$ cat config.mk
export PLATFORM = asap7
export DESIGN_NAME = d_reg_pipe
export DESIGN_NICKNAME = d
export VERILOG_FILES = /design/src/rtl/d_reg_pipe_pkg.sv /design/src/rtl/d_reg_pipe_stage.sv /design/src/rtl/d_reg_pipe.sv
export SDC_FILE = /design/constraint.sdc
export NUM_CORES = 1
export LEC_CHECK = 0
export BUFFER_PORTS_ARGS = -buffer_cell BUFx4_ASAP7_75t_R
export CAP_MARGIN = 10
export CORE_MARGIN = 2
export CORE_UTILIZATION = 50
export CORNER = BC
export DETAILED_ROUTE_END_ITERATION = 7
export PLACE_DENSITY = 0.76
export SLEW_MARGIN = 15
export SYNTH_ARGS = -nofsm -noshare
export SYNTH_HDL_FRONTEND = slang
export SYNTH_SLANG_ARGS = --single-unit
$ cat constraint.sdc
# times in ps, capacitances in fF
create_clock -name clk -period 380 [get_ports clk]
set_input_delay 38 -clock clk [delete_from_list [all_inputs] [get_ports clk]]
set_output_delay 38 -clock clk [all_outputs]
set_load 5 [all_outputs]
$ cat src/rtl/d_reg_pipe_pkg.sv
// ============================================================================
// d_reg_pkg : shared constants and sizing helper for the d_reg_pipe family
// Rev 1.0
// ============================================================================
`default_nettype none

package d_reg_pkg;

    localparam int DEF_WIDTH = 8;
    localparam int DEF_DEPTH = 3;

    // Width of a counter able to hold 0..depth inclusive.
    function automatic int occ_w(input int depth);
        return $clog2(depth + 1);
    endfunction

endpackage

`default_nettype wire

$ cat src/rtl/d_reg_pipe_stage.sv
// ============================================================================
// d_reg_stage : one pipeline slot holding data and its valid bit (plus parity
//               when built wide enough); async reset, sync clear, load enable.
// Rev 1.0
// ============================================================================
`default_nettype none

module d_reg_stage #(
    parameter int           W       = 9,
    parameter logic [W-1:0] RST_VAL = '0
) (
    input  logic         clk,
    input  logic         reset,
    input  logic         clr_i,
    input  logic         en_i,
    input  logic [W-1:0] d_i,
    output logic [W-1:0] q_o
);

    logic [W-1:0] slot_q;
    logic [W-1:0] slot_d;

    always_comb begin
        slot_d = slot_q;
        if (clr_i) begin
            slot_d = RST_VAL;
        end else if (en_i) begin
            slot_d = d_i;
        end
    end

    always_ff @(posedge clk or posedge reset) begin
        if (reset) begin
            slot_q <= RST_VAL;
        end else begin
            slot_q <= slot_d;
        end
    end

    assign q_o = slot_q;

endmodule

`default_nettype wire

$ cat src/rtl/d_reg_pipe.sv
// ============================================================================
// d_reg_pipe : WIDTH-bit, DEPTH-stage delay pipe with per-stage valid, clear,
//              enable, complementary output and occupancy count.
//              Optional macro D_REG_PIPE_PARITY_EN adds q_par / par_err.
// Rev 1.0
// ============================================================================
`default_nettype none

module d_reg_pipe
    import d_reg_pkg::*;
#(
    parameter int               WIDTH   = DEF_WIDTH,
    parameter int               DEPTH   = DEF_DEPTH,
    parameter logic [WIDTH-1:0] RST_VAL = '0
) (
    input  logic                       clk,
    input  logic                       reset,
    input  logic                       en,
    input  logic                       clr,
    input  logic [WIDTH-1:0]           d,
    input  logic                       d_vld,
    output logic [WIDTH-1:0]           q,
    output logic [WIDTH-1:0]           qb,
`ifdef D_REG_PIPE_PARITY_EN
    output logic                       q_par,
    output logic                       par_err,
`endif
    output logic                       q_vld,
    output logic [occ_w(DEPTH)-1:0]    occ
);

`ifdef D_REG_PIPE_PARITY_EN
    localparam int PW = 1;
`else
    localparam int PW = 0;
`endif
    localparam int OW = occ_w(DEPTH);
    // Slot layout, MSB first: {data, [parity], valid}.
    localparam int SW = WIDTH + PW + 1;
    localparam logic [SW-1:0] SLOT_RST = {RST_VAL, {(PW + 1){1'b0}}};

    logic [SW-1:0]             entry;
    logic [DEPTH-1:0][SW-1:0]  stg_q;

`ifdef D_REG_PIPE_PARITY_EN
    assign entry = {d, ^d, d_vld};
`else
    assign entry = {d, d_vld};
`endif

    generate
        for (genvar i = 0; i < DEPTH; i++) begin : g_stage
            logic [SW-1:0] stg_in;
            if (i == 0) begin : g_head
                assign stg_in = entry;
            end else begin : g_body
                assign stg_in = stg_q[i-1];
            end

            d_reg_stage #(
                .W       (SW),
                .RST_VAL (SLOT_RST)
            ) u_stage (
                .clk   (clk),
                .reset (reset),
                .clr_i (clr),
                .en_i  (en),
                .d_i   (stg_in),
                .q_o   (stg_q[i])
            );
        end
    endgenerate

    assign q     = stg_q[DEPTH-1][SW-1 -: WIDTH];
    assign qb    = ~q;
    assign q_vld = stg_q[DEPTH-1][0];

    // Occupancy tracks entries minus exits, so it never needs a popcount.
    logic [OW-1:0] occ_q;
    logic [OW-1:0] occ_d;

    always_comb begin
        occ_d = occ_q;
        if (clr) begin
            occ_d = '0;
        end else if (en) begin
            occ_d = occ_q + OW'(d_vld) - OW'(q_vld);
        end
    end

    always_ff @(posedge clk or posedge reset) begin
        if (reset) begin
            occ_q <= '0;
        end else begin
            occ_q <= occ_d;
        end
    end

    assign occ = occ_q;

`ifdef D_REG_PIPE_PARITY_EN
    // Check each word once, on the cycle after it lands in the last stage.
    logic out_new_q;
    logic par_err_q;

    assign q_par = stg_q[DEPTH-1][1];

    always_ff @(posedge clk or posedge reset) begin
        if (reset) begin
            out_new_q <= 1'b0;
            par_err_q <= 1'b0;
        end else if (clr) begin
            out_new_q <= 1'b0;
            par_err_q <= 1'b0;
        end else begin
            out_new_q <= en;
            par_err_q <= out_new_q & q_vld & ((^q) ^ q_par);
        end
    end

    assign par_err = par_err_q;
`endif

endmodule

`default_nettype wire

==> flow_metrics.env, run 1 <==
export IMPL_crit_path_max_fanout=4
export IMPL_maxSlewViolCount=0
export IMPL_period_needed_ps=162
export IMPL_yosysTopAreaCell="DFFASRHQNx1"
export IMPL_mostFrequentLayoutCell="BUFx4"
export IMPL_finalSetupTns_ps=0
export IMPL_holdBufCountCts=0
export IMPL_grt_max_degree=42
export IMPL_ys_ff_latch=29
export IMPL_die_w_um=10.3
export IMPL_rsz0062_at_grt="false"
export IMPL_clk_latency_ps=36
export IMPL_setup_viol=0
export IMPL_path_depth=2
export IMPL_cp_num_buf_inv=2
export IMPL_timing_rr_end="occ[1]"
export IMPL_ctsRootBufferMaster="BUFx2"
export IMPL_grt_pass1_vias=1179
export IMPL_ys_seq_area_frac=0.563
export IMPL_r2r_cells=4
export IMPL_r2r_start="occ[0]"
export IMPL_numPortBuffers=31
export IMPL_wire_per_inst_um=1.49
export IMPL_final_hold_viol_count=0
export IMPL_critical_path_slowest_cell="DFFASRHQNx1"
export IMPL_worst_clock_skew_ps=2.33
export IMPL_fp_dieH_um=10.3
export IMPL_finalNonFillerCells=227
export IMPL_critPathMaxStageDelay_ps=57
export IMPL_synth_top_area_frac=0.563
export IMPL_clk_pin_slew_ps=19
export IMPL_synth_avg_cell_area_um2=0.156
export IMPL_ys_warnings_count=1
export IMPL_dp_cells=220
export IMPL_crit_path_start_kind="register"
export IMPL_hold_path_class="input port to register"
export IMPL_dpl_hpwl_um=247
export IMPL_power_density_nw_per_um2=8550
export IMPL_final_layout_size_suffix_gt1_frac=0.388
export IMPL_wl_um=338
export IMPL_cts_buffers=5
export IMPL_synth_area_leaders="DFFASRHQNx1 (56%), OA211x2 (16%), NAND2x1 (12%)"
export IMPL_firstDrtPassIters=4
export IMPL_cts_htree_levels=2
export IMPL_hold_start="d[3]"
export IMPL_syn_area_um2=19.5
export IMPL_crit_type="register to primary output"
export IMPL_max_freq_ghz=6.17
export IMPL_end_kind="primary output"
export IMPL_place_congestion=0.497
export IMPL_die_area_um2=105
export IMPL_num_antenna_cells=0
export IMPL_cp_arrival_ps=124
export IMPL_max_clock_path_buffers=2
export IMPL_area_growth_pct=27.6
export IMPL_m2_length_um=122
export IMPL_coreArea_um2=36.6
export IMPL_n_fill_cell=195
export IMPL_grt_pass1_wl_um=549
export IMPL_synthCells=125
export IMPL_io_pins=32
export IMPL_cts_tree="built"
export IMPL_startpoint="occ[0]"
export IMPL_outcome="finished, final reports clean"
export IMPL_rows=22
export IMPL_finalPower_mw=0.213
export IMPL_timing_slew_headroom=0.453
export IMPL_overflow=0
export IMPL_dr_wl_m4_um=41
export IMPL_vias=1275
export IMPL_wl_m3_um=160
export IMPL_required_ps=342
export IMPL_crit_family="flip-flops"
export IMPL_clock_sinks=29
export IMPL_ant_nets=0
export IMPL_crit_end="occ[0]"
export IMPL_max_cap_violations=0
export IMPL_nets=196
export IMPL_reg2reg_slack_ps=241
export IMPL_cts_setup_buffers=0
export IMPL_p_leak_nw=11.7
export IMPL_worstPathCellList="INVx3 -> BUFx4"
export IMPL_peakVddDrop_v=0.00241
export IMPL_min_period_over_period=0.426
export IMPL_synth_distinct_cells=19
export IMPL_tightest_slew_ps=175
export IMPL_layout_common_cells="BUFx4 (31), DFFASRHQNx1 (29), TIEHIx1 (29)"
export IMPL_cts_resized=0
export IMPL_initial_core_util=0.534
export IMPL_grt_use_total=0.0422
export IMPL_vias_per_cell=5.62
export IMPL_drt_initial_drc_count=21
export IMPL_drc=0
final cells by class:
type	count	area [µm²]	area share
well taps	44	1.28	0.0515
repair buffers	31	3.16	0.127
clock buffers	7	0.612	0.0246
multi-input cells	63	6.49	0.260
flip-flops and latches	29	11.0	0.441
tie cells	29	1.27	0.0509
inverters	24	1.12	0.0450
worst register-to-register path, stage delays in order (launching register included):
cell and delay [ps]:
DFFASRHQNx1 57, INVx3 10, AND4x1 26, OR3x1 15, AND3x2 20
report_power, final:
part	switching [mW]	internal [mW]	total (mW)
registers	0.00593	0.0864	0.0923
clock network	0.0365	0.0328	0.0693
logic	0.0277	0.0239	0.0516
cells in the mapped netlist:
cell	n
AND4x1	2
AOI21x1	1
BUFx3	3
DFFASRHQNx1	29
AND3x1	1
OA21x2	1
TIEHIx1	1
INVx2	1
OA211x2	27
OAI21x1	1
XNOR2x2	1
BUFx2	3
OR3x1	1
BUFx12f	1
NAND2x1	27
INVx3	2
BUFx6f	1
INVx1	21
AND3x2	1
registers in the layout, indices dropped and copies added (netlist names):
signal	cells
occ	2
g_stage.u_stage.q_o	27
cells by family (layout without fill, tap and decap cells):
group                  Yosys count  after routing  share of synthesized area
AND/OR/NAND/NOR                 32             32                      0.146
buffers and inverters           32             62                      0.103
other                            1             29                    0.00224
XOR/XNOR                         1              1                    0.00821
AO/OA/AOI/OAI                   30             30                      0.178
flip-flops                      29             29                      0.563
through the flow:
stage,hold slack (ps),util,worst slack [ps],cell area (µm²)
finish,25.5,0.682,218,24.9
global route,21.9,0.682,212,24.9
CTS,24.4,0.682,216,24.9
detailed placement,55.7,0.665,216,24.3
global placement,53.9,0.665,218,24.3
floorplan,48.1,-,239,20.8
layer usage:
metal,vias to the layer above,track usage,share of wire
M1,491,-,-
M2,682,0.0852,0.36
M3,80,0.0762,0.47
M4,22,0.0308,0.12
M5,0,0.0167,0.038
M6,0,0,0
M7,-,0,0
worst min-delay path by stage:
stage	endpoint	slack, ps	cells past startpoint
3_5_place_dp	occ[1]	56	3
2_1_floorplan	g_stage[0].u_stage.q_o[8]	48	1
5_1_grt	g_stage[0].u_stage.q_o[1]	22	2
6_report	g_stage[0].u_stage.q_o[4]	26	2
3_3_place_gp	occ[1]	54	3
4_1_cts	g_stage[0].u_stage.q_o[4]	24	2
(Power assumes the default switching activity.)
==> inputs of run 2 (changes only) <==
Clock period 380 ps to 150 ps, I/O delays scaled along.
==> run 2 against run 1 <==
- clock skew increased by 0.50 ps
- final cell count rose by 5.3%
- wire length up 3.8%
- die area did not move
- flip-flop and latch count did not move
- global-route usage grew 0.10 points
- power grew to 2.6 times the previous value
==> flow_metrics.env, run 2 (same netlist as run 1, synthesis figures left out) <==
export IMPL_dp_slack_ps=13.8
export IMPL_die_area_um2=105
export IMPL_final_hold_viol_count=0
export IMPL_outcome="finished, final reports clean"
export IMPL_area_growth_pct=32.6
export IMPL_wire_per_inst_um=1.47
export IMPL_critPathMaxStageDelay_ps=57
export IMPL_num_antenna_cells=0
export IMPL_cts_buffers=5
export IMPL_tightest_slew_ps=69.5
export IMPL_crit_family="simple AND/OR/NAND/NOR gates"
export IMPL_end_kind="register"
export IMPL_n_fill_cell=189
export IMPL_crit_path_start_kind="register"
export IMPL_vias=1328
export IMPL_firstDrtPassIters=3
export IMPL_cp_arrival_ps=162
export IMPL_cts_resized=0
export IMPL_clock_sinks=29
export IMPL_numPortBuffers=31
export IMPL_nets=207
export IMPL_coreArea_um2=36.6
export IMPL_fin_ws_ps=10.1
export IMPL_drt_initial_drc_count=61
export IMPL_dpl_hpwl_um=257
export IMPL_grt_pass1_wl_um=573
export IMPL_largest_reg_flops=27
export IMPL_max_freq_ghz=7.15
export IMPL_die_w_um=10.3
export IMPL_worst_clock_skew_ps=2.82
export IMPL_cts_tree="built"
export IMPL_critical_path_slowest_cell="DFFASRHQNx1"
export IMPL_period_needed_ps=140
export IMPL_cts_htree_levels=2
export IMPL_layout_common_cells="BUFx4 (31), DFFASRHQNx1 (29), TIEHIx1 (29)"
export IMPL_overflow=0
export IMPL_ant_nets=0
export IMPL_internal_power_mw=0.370
export IMPL_crit_type="register to register"
export IMPL_cp_num_buf_inv=1
export IMPL_p_sw_frac=0.337
export IMPL_rsz0062_at_grt="false"
export IMPL_crit_path_max_fanout=4
export IMPL_io_pins=32
export IMPL_wl_um=351
export IMPL_clk_pin_slew_ps=21
export IMPL_grt_max_degree=33
export IMPL_power_density_nw_per_um2=21600
export IMPL_maxSlewViolCount=0
export IMPL_fin_worst_hold_slack_ps=3.62
export IMPL_grt_pass1_vias=1233
export IMPL_required_ps=173
export IMPL_rows=22
export IMPL_power_share_sequential=0.418
export IMPL_vias_per_cell=5.56
export IMPL_power_frac_comb=0.247
export IMPL_multiInputGateArea_um2=6.49
export IMPL_ctsRootBufferMaster="BUFx2"
export IMPL_ff_latch_area_um2=11.0
export IMPL_fp_dieH_um=10.3
export IMPL_initial_core_util=0.534
export IMPL_timing_slew_headroom=0.783
export IMPL_max_cap_violations=0
export IMPL_p_switching_mw=0.188
export IMPL_peakVddDrop_v=0.00560
export IMPL_hold_path_class="input port to asynchronous set/reset pin"
export IMPL_min_period_over_period=0.933
export IMPL_final_layout_size_suffix_gt1_frac=0.426
export IMPL_clockPowerShare=0.335
export IMPL_clk_latency_ps=36
export IMPL_setup_viol=0
export IMPL_place_congestion=0.500
export IMPL_drc=0
export IMPL_worstPathCellList="INVx3 -> AND4x1 -> OR3x1 -> AND3x2"
export IMPL_p_leak_nw=12.3
export IMPL_max_clock_path_buffers=2
export IMPL_finalSetupTns_ps=0
export IMPL_mostFrequentLayoutCell="BUFx4"
export IMPL_grt_use_total=0.0433
run 2: changes by cell type in the layout (fill, tap and decap cells not counted), sizes merged:
cell  change
BUF      +11
INV       +1
run 2: tightest hold or removal path, cell delays in order:
cell   delay [ps]
BUFx4          15
INVx1           5
BUFx3          30
run 2: area by class of cell:
class / count / share of cell area
sequential: 29 / 0.424
tap: 44 / 0.0495
tie: 29 / 0.0490
clock inverter: 1 / 0.00281
inverter: 24 / 0.0433
clock buffer: 7 / 0.0236
timing repair buffer: 42 / 0.157
multi-input combinational: 63 / 0.250
run 2: worst paths after layout:
kind,start,end,slack (ps),cells after the start
max reg2reg,occ[0],occ[1],10,4
max in group asynchronous,reset,g_stage[1].u_stage.q_o[0],125,3
max,occ[0],occ[1],10,4
min,reset,g_stage[2].u_stage.q_o[2],4,3
min reg2reg,occ[1],occ[1],55,3
min in group clk,d_vld,g_stage[0].u_stage.q_o[0],5,2
run 2: power by group through the flow:
| stage | registers (mW) | logic (mW) | clock network [mW] |
|---|---|---|---|
| floorplan | 0.246 | 0.0889 | 0 |
| global placement | 0.239 | 0.132 | 0 |
| detailed placement | 0.239 | 0.134 | 0 |
| CTS | 0.234 | 0.134 | 0.189 |
| global route | 0.235 | 0.145 | 0.197 |
| finish | 0.234 | 0.138 | 0.187 |
run 2: repair_timing:
item                      4_1_cts  5_1_grt
hold endpoints to repair        0        8
setup buffers                   0        0
hold buffers                    0        8
run 2: metal layers:
metal	routed length, µm	vias to the layer above	GRT usage
M6	0	0	0
M4	37	20	0.0261
M5	11	0	0.0150
M1	-	514	-
M2	129	719	0.0902
M3	173	75	0.0813
M7	0	-	0
run 2: metrics by stage:
step           total power, mW  instance area (µm²)  utilization  std cells
3_5_place_dp             0.373                 24.6        0.674        223
2_1_floorplan            0.335                 20.8            -        153
6_report                 0.558                 25.9        0.709        239
4_1_cts                  0.557                 25.3        0.693        231
5_1_grt                  0.576                 25.9        0.709        239
3_3_place_gp             0.371                 24.6        0.674        223
==> inputs of run 3 (changes only) <==
Settings changed: CORE_ASPECT_RATIO from default to 1.75, MAX_ROUTING_LAYER from default to M5.
==> run 3 against run 2 <==
- final area shrank 0.23%
- final cell count up 4.2%
- worst hold slack got worse by 1.8 ps
- worst setup slack worse by 0.88 ps
- maximum frequency decreased by 0.62%
- non-clock buffer count decreased by 6
- critical endpoint is now occ[0]
- largest power group unchanged
- highest routed layer unchanged
==> flow_metrics.env, run 3 (same netlist as run 1, synthesis figures left out) <==
export IMPL_grt_busiest_layer="M3"
export IMPL_clk_pin_slew_ps=20
export IMPL_rows=30
export IMPL_grt_m2_usage=0.0744
export IMPL_power_density_nw_per_um2=20700
export IMPL_grt_max_degree=30
export IMPL_dr_wl_m4_um=36
export IMPL_numPortBuffers=31
export IMPL_crit_type="register to primary output"
export IMPL_required_ps=135
export IMPL_maxSlewViolCount=0
export IMPL_mostFrequentLayoutCell="BUFx4"
export IMPL_crit_path_start_kind="register"
export IMPL_cp_arrival_ps=126
export IMPL_timing_slew_headroom=0.774
export IMPL_wire_per_inst_um=1.46
export IMPL_grt_pass1_wl_um=588
export IMPL_ff_latch_area_um2=11.0
export IMPL_wl_m3_um=192
export IMPL_cts_buffers=5
export IMPL_firstDrtPassIters=4
export IMPL_max_clock_path_buffers=2
export IMPL_layout_common_cells="BUFx4 (31), DFFASRHQNx1 (29), TIEHIx1 (29)"
export IMPL_fin_worst_hold_slack_ps=1.78
export IMPL_placed_area_um2=25.2
export IMPL_final_util=0.687
export IMPL_clk_latency_ps=36
export IMPL_fp_dieH_um=12.3
export IMPL_coreArea_um2=37.6
export IMPL_ctsRootBufferMaster="BUFx2"
export IMPL_finalSetupTns_ps=0
export IMPL_outcome="finished, final reports clean"
export IMPL_min_period_over_period=0.939
export IMPL_cts_tree="built"
export IMPL_period_needed_ps=141
export IMPL_clock_sinks=29
export IMPL_crit_path_max_fanout=4
export IMPL_drt_initial_drc_count=71
export IMPL_num_antenna_cells=0
export IMPL_finalInstanceArea_um2=25.9
export IMPL_wl_um=363
export IMPL_largest_reg_flops=27
export IMPL_initial_core_util=0.519
export IMPL_m2_length_um=118
export IMPL_grt_use_total=0.0554
export IMPL_dp_slack_ps=12.4
export IMPL_grt_pass1_vias=1299
export IMPL_final_hold_viol_count=0
export IMPL_ant_nets=0
export IMPL_dpl_hpwl_um=280
export IMPL_hold_path_class="input port to register"
export IMPL_die_w_um=8.73
export IMPL_vias_per_cell=5.16
export IMPL_overflow=0
export IMPL_max_freq_ghz=7.10
export IMPL_worst_clock_skew_ps=2.70
export IMPL_globalRoutem3Util=0.0910
export IMPL_rsz0062_at_grt="false"
export IMPL_io_pins=32
export IMPL_grt_util_m4=0.0256
export IMPL_max_cap_violations=0
export IMPL_peakVddDrop_v=0.00616
export IMPL_n_fill_cell=213
export IMPL_dp_cells=240
export IMPL_multiInputGateArea_um2=6.49
export IMPL_setup_viol=0
export IMPL_finalPower_mw=0.535
export IMPL_finalNonFillerCells=249
export IMPL_die_area_um2=107
export IMPL_fin_ws_ps=9.22
export IMPL_tightest_slew_ps=72.4
export IMPL_end_kind="primary output"
export IMPL_nets=201
export IMPL_final_layout_size_suffix_gt1_frac=0.407
export IMPL_place_congestion=0.566
export IMPL_area_growth_pct=32.3
export IMPL_drc=0
export IMPL_p_leak_nw=12.0
export IMPL_cts_htree_levels=2
export IMPL_vias=1284
run 3: area by class of cell:
| type | instances | share of cell area |
|---|---|---|
| Sequential cell | 29 | 0.425 |
| Multi-Input combinational cell | 63 | 0.251 |
| Timing Repair Buffer | 36 | 0.141 |
| Tap cell | 60 | 0.0677 |
| Tie cell | 29 | 0.0491 |
| Inverter | 24 | 0.0434 |
| Clock buffer | 8 | 0.0226 |
run 3: power breakdown:
part	switching, mW	internal (mW)
clock	0.0964	0.0701
combinational	0.0717	0.0631
sequential	0.0154	0.218
run 3: worst paths after layout:
path | start | end | slack (ps) | depth (start not counted)
min in group asynchronous | reset | g_stage[2].u_stage.q_o[7] | 3 | 3
max in group asynchronous | reset | g_stage[2].u_stage.q_o[4] | 124 | 3
hold / removal | d[1] | g_stage[0].u_stage.q_o[2] | 2 | 2
setup reg to reg | occ[0] | occ[1] | 10 | 4
hold reg to reg | occ[1] | occ[1] | 55 | 3
setup / recovery | occ[0] | occ[0] | 9 | 2
run 3: repair_timing:
action,4_1_cts,5_1_grt
setup buffers,0,0
endpoints found under the hold margin,0,1
resized for setup,0,0
hold buffers,0,1
run 3: metal layers:
layer	vias to the layer above	part of all wire
M5	0	0.041
M1	502	-
M7	-	0
M3	67	0.53
M4	20	0.099
M6	0	0
M2	695	0.33
run 3: critical path, stage by stage, from the launching register on:
cell,delay [ps]
DFFASRHQNx1,58
INVx3,9
BUFx4,22
